===== config.mk =====
export PLATFORM = asap7
export DESIGN_NAME = digit_frame_streamer
export DESIGN_NICKNAME = d
export VERILOG_FILES = /design/src/rtl/digit_frame_streamer.sv
export SDC_FILE = /design/constraint.sdc
export NUM_CORES = 1
export LEC_CHECK = 0
export BUFFER_PORTS_ARGS = -buffer_cell BUFx2_ASAP7_75t_R
export CELL_PAD_IN_SITES_DETAIL_PLACEMENT = 1
export CELL_PAD_IN_SITES_GLOBAL_PLACEMENT = 1
export CORE_MARGIN = 1.2
export CORE_UTILIZATION = 25
export CORNER = TC
export DETAILED_ROUTE_END_ITERATION = 8
export GPL_TIMING_DRIVEN = 0
export PLACE_DENSITY_LB_ADDON = 0.1
export SYNTH_ARGS = -nofsm -noshare
export SYNTH_HDL_FRONTEND = slang
export SYNTH_SLANG_ARGS = --single-unit

===== constraint.sdc =====
# times in ps, capacitances in fF
create_clock -name clk_in -period 300 [get_ports clk_in]
set_input_delay 45 -clock clk_in [delete_from_list [all_inputs] [get_ports clk_in]]
set_output_delay 45 -clock clk_in [all_outputs]
set_load 5 [all_outputs]

===== src/rtl/digit_frame_streamer.sv =====
// Streams a frame of DIGITS_NUM glyphs, column by column, to an OLED byte driver,
// then a sync strobe. Holds one pending value so the next frame can queue up.
module digit_frame_streamer #(
    parameter int unsigned DIGITS_NUM    = 6,
    parameter int unsigned GLYPH_W       = 21,
    parameter int unsigned GLYPH_H_BYTES = 4,
    parameter int unsigned GAP_COLS      = 0,
    localparam int unsigned DpW = $clog2(DIGITS_NUM + 1),
    localparam int unsigned XW  = (GLYPH_W > 1) ? $clog2(GLYPH_W) : 1,
    localparam int unsigned YW  = (GLYPH_H_BYTES > 1) ? $clog2(GLYPH_H_BYTES) : 1
) (
    input  logic                    clk_in,
    input  logic                    reset_n_in,
    input  logic [4*DIGITS_NUM-1:0] digits,
    input  logic                    blank_en,
    input  logic [DpW-1:0]          dp_pos,
    input  logic                    write_stb,
    output logic                    ready,
    output logic                    busy,
    output logic [4:0]              glyph_code,
    output logic                    glyph_dp,
    output logic [XW-1:0]           glyph_x,
    output logic [YW-1:0]           glyph_y,
    input  logic [7:0]              pixels_in,
    output logic [7:0]              oled_data,
    output logic                    oled_write_stb,
    output logic                    oled_sync_stb,
    input  logic                    oled_ready
);

    localparam int unsigned DW = (DIGITS_NUM > 1) ? $clog2(DIGITS_NUM) : 1;
    localparam int unsigned GW = (GAP_COLS > 1) ? $clog2(GAP_COLS) : 1;
    localparam logic [DW-1:0] DMax = DW'(DIGITS_NUM - 1);
    localparam logic [XW-1:0] XMax = XW'(GLYPH_W - 1);
    localparam logic [YW-1:0] YMax = YW'(GLYPH_H_BYTES - 1);
    localparam logic [GW-1:0] GMax = GW'((GAP_COLS > 0) ? GAP_COLS - 1 : 0);
    localparam bit HasGap = (GAP_COLS > 0);

    typedef enum logic [2:0] {
        StIdle,
        StSend,
        StWait,
        StSync,
        StWaitSync
    } state_e;

    state_e                  state_q, state_d;
    logic                    pend_valid_q, pend_valid_d;
    logic [4*DIGITS_NUM-1:0] pend_digits_q, pend_digits_d;
    logic                    pend_blank_en_q, pend_blank_en_d;
    logic [DpW-1:0]          pend_dp_q, pend_dp_d;
    logic [4*DIGITS_NUM-1:0] act_digits_q, act_digits_d;
    logic [DpW-1:0]          act_dp_q, act_dp_d;
    logic [DIGITS_NUM-1:0]   blank_q, blank_d;
    logic [DW-1:0]           dcnt_q, dcnt_d;
    logic [XW-1:0]           x_q, x_d;
    logic [YW-1:0]           y_q, y_d;
    logic [GW-1:0]           gap_q, gap_d;
    logic                    in_gap_q, in_gap_d;

    logic [DIGITS_NUM-1:0] blank_new;
    logic [DW-1:0]         cur_idx;
    logic [3:0]            cur_nib;
    logic                  cur_blank;
    logic                  cur_dp;
    logic                  last_byte;

    // Blanking runs from the leftmost digit down; once a digit is kept, all lower ones are too.
    always_comb begin
        logic run;
        blank_new = '0;
        run       = pend_blank_en_q;
        for (int k = DIGITS_NUM - 1; k >= 0; k--) begin
            run = run && (pend_digits_q[4*k +: 4] == 4'h0) && (k != 0) &&
                  (pend_dp_q != DpW'(k + 1));
            blank_new[k] = run;
        end
    end

    assign cur_idx = DMax - dcnt_q;

    always_comb begin
        cur_nib   = 4'h0;
        cur_blank = 1'b0;
        cur_dp    = 1'b0;
        for (int k = 0; k < DIGITS_NUM; k++) begin
            if (cur_idx == DW'(k)) begin
                cur_nib   = act_digits_q[4*k +: 4];
                cur_blank = blank_q[k];
                cur_dp    = (act_dp_q == DpW'(k + 1));
            end
        end
    end

    assign last_byte = !in_gap_q && (y_q == YMax) && (x_q == XMax) && (dcnt_q == DMax);

    always_comb begin
        state_d         = state_q;
        pend_valid_d    = pend_valid_q;
        pend_digits_d   = pend_digits_q;
        pend_blank_en_d = pend_blank_en_q;
        pend_dp_d       = pend_dp_q;
        act_digits_d    = act_digits_q;
        act_dp_d        = act_dp_q;
        blank_d         = blank_q;
        dcnt_d          = dcnt_q;
        x_d             = x_q;
        y_d             = y_q;
        gap_d           = gap_q;
        in_gap_d        = in_gap_q;

        if (write_stb && !pend_valid_q) begin
            pend_valid_d    = 1'b1;
            pend_digits_d   = digits;
            pend_blank_en_d = blank_en;
            pend_dp_d       = dp_pos;
        end

        unique case (state_q)
            StIdle: begin
                if (pend_valid_q) begin
                    state_d      = StSend;
                    pend_valid_d = 1'b0;
                    act_digits_d = pend_digits_q;
                    act_dp_d     = pend_dp_q;
                    blank_d      = blank_new;
                    dcnt_d       = '0;
                    x_d          = '0;
                    y_d          = '0;
                    gap_d        = '0;
                    in_gap_d     = 1'b0;
                end
            end
            StSend: begin
                if (!oled_ready) state_d = StWait;
            end
            StWait: begin
                if (oled_ready) begin
                    if (last_byte) begin
                        state_d = StSync;
                    end else begin
                        state_d = StSend;
                        if (y_q != YMax) begin
                            y_d = y_q + 1'b1;
                        end else begin
                            y_d = '0;
                            if (in_gap_q) begin
                                if (gap_q != GMax) begin
                                    gap_d = gap_q + 1'b1;
                                end else begin
                                    gap_d    = '0;
                                    in_gap_d = 1'b0;
                                    dcnt_d   = dcnt_q + 1'b1;
                                end
                            end else if (x_q != XMax) begin
                                x_d = x_q + 1'b1;
                            end else begin
                                x_d = '0;
                                if (HasGap) in_gap_d = 1'b1;
                                else dcnt_d = dcnt_q + 1'b1;
                            end
                        end
                    end
                end
            end
            StSync: begin
                if (!oled_ready) state_d = StWaitSync;
            end
            StWaitSync: begin
                if (oled_ready) state_d = StIdle;
            end
            default: state_d = StIdle;
        endcase
    end

    always_ff @(posedge clk_in or negedge reset_n_in) begin
        if (!reset_n_in) begin
            state_q         <= StIdle;
            pend_valid_q    <= 1'b0;
            pend_digits_q   <= '0;
            pend_blank_en_q <= 1'b0;
            pend_dp_q       <= '0;
            act_digits_q    <= '0;
            act_dp_q        <= '0;
            blank_q         <= '0;
            dcnt_q          <= '0;
            x_q             <= '0;
            y_q             <= '0;
            gap_q           <= '0;
            in_gap_q        <= 1'b0;
        end else begin
            state_q         <= state_d;
            pend_valid_q    <= pend_valid_d;
            pend_digits_q   <= pend_digits_d;
            pend_blank_en_q <= pend_blank_en_d;
            pend_dp_q       <= pend_dp_d;
            act_digits_q    <= act_digits_d;
            act_dp_q        <= act_dp_d;
            blank_q         <= blank_d;
            dcnt_q          <= dcnt_d;
            x_q             <= x_d;
            y_q             <= y_d;
            gap_q           <= gap_d;
            in_gap_q        <= in_gap_d;
        end
    end

    assign ready          = !pend_valid_q;
    assign busy           = (state_q != StIdle);
    assign oled_write_stb = (state_q == StSend);
    assign oled_sync_stb  = (state_q == StSync);
    assign glyph_code     = cur_blank ? 5'h10 : {1'b0, cur_nib};
    assign glyph_dp       = cur_dp;
    assign glyph_x        = x_q;
    assign glyph_y        = y_q;
    // Idle and gap columns emit zero bytes; the ROM byte is only passed while a glyph is out.
    assign oled_data = (((state_q == StSend) || (state_q == StWait)) && !in_gap_q) ?
                       pixels_in : 8'h00;

endmodule


* Yosys cells after proc, flatten, opt, wreduce, memory -nomap -nowiden
Cells that the tools add are included.
** Storage, ports and cells
- Bits in registers :: 76
- Latch bits :: 0
- RAM bits :: 0
- Bits in read-only memories :: 0
- Word-level logic and storage cells :: 150
- Memories :: 0
** Cells by class
- Add/subtract/negate cells :: 5
- Multipliers :: 0
- Div/mod/pow operators :: 0
- Order comparisons :: 0
- Equal/unequal tests :: 36
- Shift operators :: 0
- Mux-type cells :: 62
- Bitwise gates (word level) :: 0
- Reduce and logical (&&, ||, !) cells :: 34
** Operators with widths (number)
- $mux 3 :: 12
- $mux 5 :: 7
- $mux 1 :: 25
- $mux 4 :: 6
- $eq 3x3->1 const B :: 7
- $logic_not 4->1 :: 5
- $ne 2x2->1 const B :: 10
- $eq 3x2->1 const B :: 6
- $logic_and 1x1->1 :: 15
- $ne 3x3->1 const B :: 5
- $pmux 3 s5 :: 1
- $reduce_and 6->1 :: 2
- $mux 2 :: 5
- $pmux 5 s2 :: 1
- $reduce_and 5->1 :: 2
- $eq 3x1->1 const B :: 3
- $mux 8 :: 1
- $reduce_and 7->1 :: 1
- $logic_not 3->1 :: 2
- $ne 3x2->1 const B :: 2
- $pmux 3 s2 :: 1
- $add 5x1->5 const B :: 1
- $eq 5x5->1 const B :: 1
- $ne 5x5->1 const B :: 1
- 13 further kinds :: 15

* Depth between registers and ports, before layout
Gate-level depths: netlist of run 1.
- Depth after elaboration :: 11
- Gate-level depth with buffers :: 7

* Worst setup path before layout of run 1
OpenSTA, ideal clock, no wires.
- Path type :: flip-flop to flip-flop
- Start :: register pend_valid_q
- End :: register x_q[2] (netlist: glyph_x[2])
- Arrival time :: 275.6 ps
- Required time :: 280.5 ps
- Slack :: 4.9 ps
- Cell stages (with the launch flop) :: 7
- Path buffers :: 1
- Cell sequence :: DFFASRHQNx1 INVx1 AND2x2 OA21x2 BUFx2 AND5x1 AO211x2
** On the way
- Longest elaborated chain between the ends :: 2
** RTL lines
- start: declaration :: line 48 : logic pend_valid_q, pend_valid_d;
- start signal: assignment :: line 193 : pend_valid_q <= pend_valid_d;
- $ne 2x2->1 (no source line)
- $reduce_and 6->1 (no source line)
- end signal: assignment :: line 187 : x_q <= '0;
- end signal: assignment :: line 201 : x_q <= x_d;
- end: declaration :: line 56 : logic [XW-1:0] x_q, x_d;
Every way passes these cells.
A chain may end at the register's enable or synchronous reset.

* Final worst setup path of run 1
- Start :: register dcnt_q[2]
- End :: output port glyph_code[3]
** On the way
- Longest elaborated chain between the ends :: 9
** RTL lines
- start: declaration :: line 55 : logic [DW-1:0] dcnt_q, dcnt_d;
- start signal: assignment :: line 200 : dcnt_q <= dcnt_d;
- $sub 3x3->3 * :: line 80 : assign cur_idx = DMax - dcnt_q;
- $logic_not 3->1 :: line 87 : if (cur_idx == DW'(k)) begin
- $mux 4 (6 in a row) :: line 87
- $mux 5 * :: line 212 : assign glyph_code = cur_blank ? 5'h10 : {1'b0, cur_nib};
- end: declaration :: line 20 : output logic [4:0] glyph_code,
Mark *: on every way between the ends. The rest lies on a longest branch, timed or not.

==> summary by stage, run 1 <==
Run status
The flow ran to the end, but the final reports show violations. The checks that failed: setup timing.

Setup path
The launching element type of the critical path is a register. The worst endpoint required time is 255 ps. The worst setup path is captured at an output port. The signal arrival time at the worst endpoint is 292 ps.

The largest fanout on the critical path is 6. The critical path is of the register to output port type.

Power
VDD sags by at most 3.41 mV. The overall power is 1640 uW. In this run the power density over the cells is 21,500 mW/mm^2.

The standby leakage power is 0.0585 uW.

Floorplan
In this run the standard cell core region covers 222 um^2. The starting density of the core is 25.4%. The die is 17.4 um wide. The die covers 304 um^2. The I/O pin total is 65. The cell row count is 55. The floorplan die height is 17.4 um.

Logic synthesis
Sequential elements use 49.7% of the synthesized area. The number of warnings reported in the yosys synthesis log is 1. The synthesized netlist devotes 20.3% of its cell area to compound gates.

After technology mapping, the gate count stands at 392. After synthesis, the largest family of logic cells by area is simple AND/OR/NAND/NOR gates. The number of different library cells in the post-synthesis netlist is 28. By area the synthesized netlist is led by DFFASRHQNx1 (50%), AO21x1 (6.2%), NOR2x1 (5.6%). The average cell area after synthesis is 0.144 um^2. After Yosys synthesis, full adders, half adders and majority gates account for 0% of the synthesized area.

After synthesis the netlist holds a flip-flop and latch count of 74. The cell area after synthesis is 56.4 um^2. Summing the areas of all and, or, nand and nor instances in the mapped netlist gives 23.2% of the synthesized area.

The share of the synthesized netlist area taken by xor and xnor gates is 0.568%. The share of the synthesized area in the top cell type is 49.7%. The cell type with the highest aggregate area in the netlist is DFFASRHQNx1.

STA
The tightest hold margin is 13.8 ps. Setup violations remaining at the end of the flow were counted as 14. The clock skew after layout is 4.20 ps. After layout, the worst setup slack is -36.5 ps. The highest attainable clock frequency is 2.97 GHz.

The fraction of the cycle the final worst path needs is 112%. The time the final worst path needs with I/O delays and setup is 337 ps. For the pin with the worst max-slew slack, the measured transition is 88.2 ps. Setup repair after global routing could not meet its margin everywhere.

In this run the tightest slew margin relative to its limit is 72.4%. The count of final hold-check violations came to 0. The final max-slew violation count is 0.

Final layout
Summing all non-filler instances in the final layout gives an area of 76.5 um^2. The finished layout holds 706 standard cells, fillers aside. Cells with a size suffix above 1 make up 39.8% of the layout. The number of nets in the finished design is 633. 0 antenna diodes ended up in the layout. From synthesis to final layout, the design area changed by 35.5%.

Placement
Input and output buffers added on the ports amount to 64. The number of placed cells counting well taps is 641. The global placement routability congestion is 0.536. Summed over all nets, the half-perimeter wirelength after detailed placement is 1.10 mm. The placed instance area is 68.2 um^2.

Clock network
The post-CTS clock slew at the launch and capture registers of the worst setup and hold paths is 24 ps. The clock buffer count from CTS is 9. In this run the number of H-tree levels came out at 3. The clock tree buffer depth is 2. The clock latency on the worst-skew pair is 65 ps. The TritonCTS clock tree is built.

The cell sitting at the root of the clock tree is a BUFx4. The clock net in this run drives a total of 74 sinks.

Route
Using the TritonRoute via totals, the vias-per-cell ratio works out to 6.15. For this run, the detailed router's first-pass iteration total came to 3. For this run, design rule violations remaining after detail routing come to 0. The via total after detailed routing is 4,339. The amount of wire on M3 after detailed routing is 725 um. The post-detailed-routing wire length is 1.48 mm. For this block, wires on M2 add up to 639 um. The violation count after the first detailed-routing iteration is 57. Wire segments on M4 add up to 56 um in the final route.

The detail route stage leaves a number of antenna-violating nets equal to 0. The per-cell routed wire length is 2.09 um.

Global route
Entering global routing, the biggest net connects 35 pins. The global-route wire length before repair is 2.29 mm. The number of global-route vias before repair came to 4,224. After global routing the overflow that remains totals 0. The global routing usage summed across all routing layers is 6.05%.

Min path
The kind of path behind the tightest hold check is input pin to register.

Flow run
Across the run, the number of max-cap violations was 0.
[power by group]
| group | switching (uW) | internal [uW] |
|---|---|---|
| Clock | 109 | 84.8 |
| Combinational | 440 | 439 |
| Sequential | 115 | 456 |
[path summary, 6_finish.rpt]
| check | from | endpoint | slack [ps] | depth (start not counted) |
|---|---|---|---|---|
| setup reg to reg | glyph_x[0] | glyph_x[4] | 19 | 5 |
| hold / removal | oled_ready | state_q[2] | 14 | 3 |
| max in group asynchronous | reset_n_in | pend_digits_q[22] | 220 | 5 |
| hold reg to reg | act_digits_q[5] | act_digits_q[5] | 59 | 1 |
| setup / recovery | dcnt_q[2] | glyph_code[3] | -37 | 7 |
| min in group asynchronous | reset_n_in | pend_digits_q[3] | 18 | 4 |
[cell usage in the layout (no fill, tap or decap), drive strengths merged]
master / netlist / final
AOI211: 2 / 2
OA21: 29 / 29
OA22: 1 / 1
INV: 40 / 43
AND5: 8 / 8
AOI21: 13 / 13
AND2: 21 / 21
AO32: 4 / 4
OR3: 9 / 9
AND4: 8 / 8
TIEHI: 1 / 74
AND3: 22 / 22
BUF: 22 / 150
OR4: 2 / 2
AO21: 40 / 40
OA211: 15 / 15
DFFASRHQN: 74 / 74
OR5: 1 / 1
XOR2: 2 / 2
AO211: 2 / 2
NAND2: 35 / 35
NOR2: 36 / 36
AO221: 1 / 1
OAI21: 1 / 1
OR2: 3 / 3
[cell families after synthesis]
group	after synthesis
and+or+nand+nor	145
AOI/OAI and AO/OA	108
other	1
xor gates and xnor gates	2
DFF	74
buffers and inverters	62
[routing by layer]
metal,GRT usage [%],share of wire [%]
M2,14.0,43
M3,12.0,49
M4,1.49,3.8
M5,1.99,3.7
M6,0,0
M7,0,0
[final cells by class]
class / instances / area (um^2)
clock inverters: 3 / 0.292
clock buffers: 11 / 1.30
repair buffers: 119 / 10.7
multi-input cells: 255 / 25.7
flip-flops and latches: 74 / 28.1
well taps: 110 / 3.21
inverters: 40 / 1.92
plain buffers: 20 / 2.08
fillers: 1299 / 146
tie cells: 74 / 3.24
[Yosys cell counts]
cell type / number
OR5x1: 1
NAND2x1: 35
BUFx2: 21
AND2x2: 21
INVx1: 37
OR3x1: 9
AOI211x1: 2
AO21x1: 40
OR2x2: 3
INVx4: 1
NOR2x1: 36
AND3x1: 22
AO211x2: 2
AO32x1: 4
DFFASRHQNx1: 74
AND5x1: 8
OAI21x1: 1
BUFx6f: 1
OA22x2: 1
XOR2x2: 2
INVx2: 2
OA211x2: 15
AND4x1: 8
OR4x1: 2
TIEHIx1: 1
AOI21x1: 13
AO221x2: 1
OA21x2: 29
[per-stage QoR]
step / util, % / setup WS (ps) / setup TNS, ps
after global placement: 30.4 / -15.6 / -136
final: 34.4 / -36.5 / -330
after global routing: 34.4 / -48.5 / -481
after detailed placement: 30.7 / -17.4 / -139
after CTS: 34.0 / -38.2 / -361
after floorplan: - / 4.86 / 0
[critical path: stages, from the launching register on]
cell	delay [ps]
DFFASRHQNx1	68
BUFx6f	25
BUFx6f	18
NAND2x1	8
OA211x2	36
OA21x2	24
OA21x2	25
BUFx6f	20
[repair_timing]
| action | CTS | global route |
|---|---|---|
| endpoints found under the setup margin | 16 | 18 |
| pin swaps | 20 | 6 |
| gates resized for setup | 78 | 5 |
| endpoints found under the hold margin | 41 | 2 |
| gates cloned | 1 | 0 |
| setup buffers | 12 | 8 |
| hold buffers | 31 | 1 |
[registers in the layout, indices dropped and copies added (netlist names)]
signal	cells
act_digits_q	24
pend_digits_q	24
blank_q	5
glyph_x	5
act_dp_q	3
dcnt_q	3
pend_dp_q	3
state_q	3
glyph_y	2
pend_blank_en_q	1
pend_valid_q	1
No activity file was read; power rests on OpenSTA's default activity.
==> run 2, diff against run 1 <==
- CORE_UTILIZATION: 25 -> 46
==> run 2 against run 1 <==
  * The flow still finishes with violations (setup timing)
  * Worst hold slack lost 9.3 ps
  * Via count up 0.83%
  * First-iteration DRC count increased by 95%
  * Count of clock-buffer cells in the layout decreased by 1
  * Sequential share of layout area grew 0.52 points
  * Register-to-register slack worse by 11 ps
  * Sequential power hardly changed
  * Non-clock buffer count is 3 lower
  * Wire length fell by 9.1%
  * Clock skew shrank 0.18 ps
  * Fmax rose by 0.83%
  * Utilization is 29 points higher
  * Critical path type unchanged
==> summary by stage, run 2 (synthesized netlist as in run 1, its figures left out) <==
Run status
The run finished, with violations left. The checks that failed: setup timing.

Floorplan
The initial utilization of the core area, before any placement, comes to 47.4%. In this run the horizontal extent of the chip is 13.5 um. The die is 13.5 um tall. The core region is 119 um^2. The die outline area is 182 um^2. Row generation in the floorplan step produced 40 rows. 65 I/O pins were placed.

Global route
For this run, global-route usage on M3 was measured as 18.3%. The first global-routing pass estimated 2.14 mm of wire. Global routing consumed, on the M4 layer, 2.10% of the routing resources. The busiest layer in global routing is M2.

The M2 usage in global routing is 21.5%. The global routing usage summed across all routing layers is 9.13%. The number of global-route vias before repair is 4,282. The maximum number of pins on one net before global-route repair is 33. The total overflow left after global routing is 0.

Setup path
The internal reg-to-reg setup slack is 8 ps. The capture instance of the worst register-to-register path is glyph_x[2]. The worst setup path endpoint is glyph_code[0]. The endpoint type of the worst setup path is an output port. The startpoint of the worst-slack reg-to-reg timing path is pend_valid_q.

The depth of the worst register-to-register path is 6. The worst setup path is launched from a register. For the worst setup path, the data required time is 255 ps. The largest individual stage delay along the critical path comes from the cell DFFASRHQNx1. The most critical setup path has its startpoint at dcnt_q[0]. The critical path in this run is classified as register to output port. The signal arrival time at the worst endpoint is 289 ps. In this run the worst path has a maximum fanout of 8. The signal on the critical path passes through BUFx6f > NAND2x1 > OA211x2 > OA21x2 > NOR2x2 > OA21x2 > BUFx6f. The largest single stage delay on the critical path is 62 ps.

Min path
The worst hold path begins at write_stb. The kind of path behind the tightest hold check is input pin to register.

Power
Of the total power, the clock network draws 10.9%. The maximum VDD drop is 10.3 mV. The switching power of the nets is 672 uW. The power density relative to cell area is 21,800 mW/mm^2. The switching share of power is 40.8%. The standby leakage power is 0.0578 uW. The cell internal power dissipation is 973 uW. The register share of total power is 34.8%. Combinational logic burns 54.3% of the power.

Route
The pre-antenna-repair detailed-routing pass consisted of 3 iterations. Dividing the detail-routed wire length by the instance count gives 1.99 um. The post-detailed-routing wire length is 1.34 mm. After detailed routing, the number of vias per cell comes to 6.48. The remaining antenna violation count is 0.

The via total after detailed routing is 4,375. After detailed routing, the number of remaining DRC violations is 0. After the first detailed-routing iteration, the DRC count stood at 111.

Final layout
The count of cells in the finished layout, fillers not included, comes to 675. The sequential cells in the finished layout cover a total of 28.1 um^2. Summing all multi-input logic gate instances after layout gives 25.8 um^2. The net count of the finished layout is 630.

The leading cell type in the layout, fill and taps excluded is BUFx2. The library cells used most frequently in the layout, excluding fill and tap cells, are BUFx2 (91), DFFASRHQNx1 (74), TIEHIx1 (74). The number of diodes is 0. In the final layout, the registers with the most flip-flops are act_digits_q: 24 flops, pend_digits_q: 24 flops. The layout-stage area growth over the synthesis result is 33.7%. After filler insertion, the fill cell instance count of the layout stands at 915. In the final layout, the share of cells above drive strength 1 is 40.2%.

Clock network
The clock latency on the worst-skew pair is 64 ps. The post-CTS clock slew at the launch and capture registers of the worst setup and hold paths is 25 ps. The cell at the root of the clock tree is BUFx4. The TritonCTS clock tree is built. The count of H-tree levels built during CTS is 3.

The clock tree buffer depth is 2. Counting every sink on the clock net gives 74. The clock buffer count from CTS is 9.

STA
The total setup violations reported at the end of the flow is 14. The count of final hold-check violations was 0. The worst slew slack as a fraction of its limit is 72.9%. The clock skew after layout is 4.02 ps. The highest attainable clock frequency is 3.00 GHz. The aggregate negative setup slack is -278 ps. The worst path in the final design needs a cycle of 334 ps, including I/O delays and setup.

The fraction of the cycle the final worst path needs is 111%. The worst setup margin is -33.7 ps. At the pin with the least slew margin, the transition time is 86.8 ps. The final max-slew violation count is 0. Setup repair after global routing could not meet its margin everywhere.

Placement
The global placement routability congestion is 0.557. The count of buffers added on input and output ports is 64. The half-perimeter wire length of the detailed placement result is 984 um. Once placement completed, the tool counted placed cells totaling 611.

Flow run
Across the run, the number of max-cap violations was 0.
run 2: power by group through the flow:
stage          Combinational [uW]  Sequential, uW  Clock, uW
3_3_place_gp                  736             584          0
2_1_floorplan                 619             563          0
5_1_grt                       932             581        188
6_report                      893             573        179
3_5_place_dp                  752             585          0
4_1_cts                       866             571        181
run 2: worst min-delay path by stage:
stage               depth (start not counted)                to
global placement                            1  act_digits_q[11]
detailed placement                          1   act_digits_q[6]
CTS                                         2   act_digits_q[6]
finish                                      2      pend_valid_q
global route                                2      pend_valid_q
floorplan                                   0   act_digits_q[0]
run 2: final cells by class:
type	count	area share (%)
buffer	20	2.76
clock buffer	10	1.31
clock inverter	6	0.676
inverter	40	2.57
multi-input combinational	255	34.2
sequential	74	37.2
tap	80	3.09
tie	74	4.29
timing repair buffer	116	13.9
run 2: stage by stage:
step / power, uW / instance area, um^2 / util [%] / worst slack [ps] / hold slack, ps
after floorplan: 1180 / 59.6 / - / 4.86 / 23.8
after global placement: 1320 / 66.6 / 56.0 / -15.1 / 60.4
after detailed placement: 1340 / 67.3 / 56.5 / -20.0 / 57.5
after CTS: 1620 / 74.7 / 62.8 / -34.2 / 0.221
after global routing: 1700 / 75.4 / 63.4 / -41.6 / 0.814
final: 1640 / 75.4 / 63.4 / -33.7 / 4.46
run 2: worst max-delay path: cells and delay by family (launching register included):
family	cells	cell delay (ps)
AOI/OAI and AO/OA	3	89
DFF	1	62
buffers and inverters	2	45
and+or+nand+nor	2	26
run 2: metal layers:
metal / vias to the layer above / wire (um) / part of all wire, %
M3: 256 / 664 / 49
M5: 0 / 49 / 3.7
M2: 2414 / 526 / 39
M4: 51 / 101 / 7.5
M7: - / 0 / 0
M6: 0 / 0 / 0
M1: 1654 / - / -
run 2: timing repair:
action,CTS,global route
cloned,1,0
hold endpoints to repair,43,2
hold buffers,29,1
endpoints found under the setup margin,16,15
setup buffers,13,6
pin swaps,8,18
gates resized for setup,78,11
==> run 3, diff against run 2 <==
- ABC_AREA: unset -> 0
- HOLD_SLACK_MARGIN: unset -> 3.0
- MAX_ROUTING_LAYER: unset -> M5
==> run 3 against run 2 <==
  * The flow still finishes with violations (setup timing)
  * Register-to-register slack about the same
  * First-iteration DRC count decreased by 22%
  * Worst hold slack improved by 0.91 ps
  * Count of clock-buffer cells in the layout unchanged
  * Sequential cell count unchanged
  * Fmax decreased by 0.12%
  * Clock power about the same
  * Worst setup slack got worse by 0.41 ps
  * Sequential power about the same
  * Clock skew increased by 0.39 ps
  * Combinational power about the same
  * Critical path type unchanged
  * Largest power group unchanged
==> summary by stage, run 3 (synthesized netlist as in run 1, its figures left out) <==
Min path
The kind of path behind the tightest hold check is input pin to asynchronous set/reset pin.

Route
The remaining antenna violation count is 0. The wire length on M4 is 94 um. The number of vias per cell after detailed routing is 6.56.

After detailed routing, the M3 layer carries 655 um of wire. The via total after detailed routing is 4,437. In this run, the number of DRC markers left after iteration 0 of detailed routing was 87. The number of detailed-routing iterations run before antenna repair is 4. The highest layer touched by signal routing is M5. The post-detailed-routing wire length is 1.34 mm. The sum of routed wire segments on M2 is 539 um. The per-cell routed wire length is 1.99 um. The remaining design rule violation count is 0.

STA
Setup violations remaining at the end of the flow were counted as 14. The tightest hold margin is 5.37 ps. The worst slew slack as a fraction of its limit is 73.3%. The highest attainable clock frequency is 2.99 GHz. In the final timing run, aggregate negative setup slack is -280 ps. The routed design could run at a clock period as short as 334 ps.

For the pin with the worst max-slew slack, the measured transition is 85.5 ps. The worst setup margin is -34.1 ps. Setup repair after global routing could not meet its margin everywhere.

The clock skew after layout is 4.41 ps. The count of final hold-check violations was 0. The final max-slew violation count is 0. Of the available clock period, the critical path in the final layout requires 111%.

Setup path
The largest fanout on the critical path is 8. The endpoint type of the worst setup path is an output port. The worst endpoint required time is 255 ps.

The worst setup path is launched from a register. The critical path class is register to output port. The signal arrival time at the worst endpoint is 289 ps.

Global route
The number of global-route vias before repair was 4,292. The global-route wire length before repair is 2.15 mm. Entering global routing, the biggest net connects 33 pins. For this run the aggregate overflow at the end of global routing stands at 0.

For this run, the total global-route usage over all layers was measured as 11.9%.

Clock network
The clock drives 74 sinks. The post-CTS clock slew at the launch and capture registers of the worst setup and hold paths is 26 ps. The clock latency on the worst-skew pair is 64 ps. CTS built an H-tree with a depth of 3.

The TritonCTS clock tree is built. The cell at the root of the clock tree is BUFx4. In this run the deepest clock path goes through 2 buffers. The clock buffer count from CTS is 9.

Floorplan
65 I/O pins were placed. The die covers 182 um^2. Measured along the x axis, the die boundary spans 13.5 um. Once the floorplan was initialized, standard cells occupied 47.4% of the core.

Row generation in the floorplan step produced 40 rows. The floorplan die height is 13.5 um. After floorplanning, the core was sized to cover 119 um^2.

Power
For this design the static power due to leakage is 0.0579 uW. The maximum VDD drop is 10.3 mV. For this design the ratio of total power to cell area is 21,800 mW/mm^2.

Flow run
The count of max-cap constraint violations is 0.

Final layout
Cells with a size suffix above 1 make up 40.3% of the layout. The library cells used most frequently in the layout, excluding fill and tap cells, are BUFx2 (92), DFFASRHQNx1 (74), TIEHIx1 (74). The largest registers in the layout are act_digits_q: 24 flops, pend_digits_q: 24 flops. The library cell used most frequently in the layout, excluding fill and tap cells, is BUFx2.

In the final design database the tool counted 631 nets. From synthesis to final layout, the design area changed by 33.8%. The number of diodes is 0.

Placement
The number of buffer cells added on primary ports is 64. The global placement routability congestion is 0.616. Timing analysis after detailed placement gives a worst setup slack of -20.1 ps. Detailed placement finished with a half-perimeter wire length of 984 um.

Run status
The checks that failed: setup timing. The flow ran to the end, but the final reports show violations.
run 3: stage by stage:
stage,cells,utilization [%],total power (uW),cell area (um^2)
floorplan,465,-,1180,59.6
global placement,609,56.0,1320,66.6
detailed placement,611,56.5,1340,67.3
CTS,671,62.9,1620,74.8
global route,676,63.5,1700,75.5
finish,676,63.5,1640,75.5
run 3: what timing repair did:
item,4_1_cts,5_1_grt
hold buffers,31,0
pin swaps,8,18
setup buffers,13,6
endpoints found under the hold margin,44,0
gates resized for setup,78,11
setup endpoints to repair,16,15
cloned,1,0
run 3: layout make-up:
type / instances / area, um^2
repair buffers: 117 / 10.6
well taps: 80 / 2.33
inverters: 40 / 1.94
clock buffers: 10 / 0.991
multi-input cells: 255 / 25.8
clock inverters: 6 / 0.510
fillers: 913 / 43.5
flip-flops and latches: 74 / 28.1
tie cells: 74 / 3.24
plain buffers: 20 / 2.08
run 3: report_power, final:
group,internal [uW],switching [uW]
Clock,67.1,112
Sequential,456,117
Combinational,450,443
Total,973,671
run 3: layer usage:
layer / vias to the layer above / GRT usage, %
M1: 1656 / -
M2: 2455 / 21.9
M3: 274 / 18.2
M4: 52 / 1.71
M5: 0 / 2.88
M6: 0 / -
M7: - / -
run 3: critical path: stages (launching register included):
cell         delay (ps)
DFFASRHQNx1          62
BUFx6f               26
NAND2x1              10
OA211x2              35
OA21x2               27
NOR2x2               16
OA21x2               26
BUFx6f               19
run 3: worst paths after layout:
check,startpoint,to,slack (ps),cells after the start
min in group clk_in,digits[10],pend_digits_q[10],14,3
setup reg to reg,state_q[0],act_digits_q[6],8,8
max in group asynchronous,reset_n_in,pend_digits_q[13],232,4
hold reg to reg,act_digits_q[11],act_digits_q[11],60,1
hold / removal,reset_n_in,pend_digits_q[10],5,3
setup / recovery,dcnt_q[0],glyph_code[0],-34,7
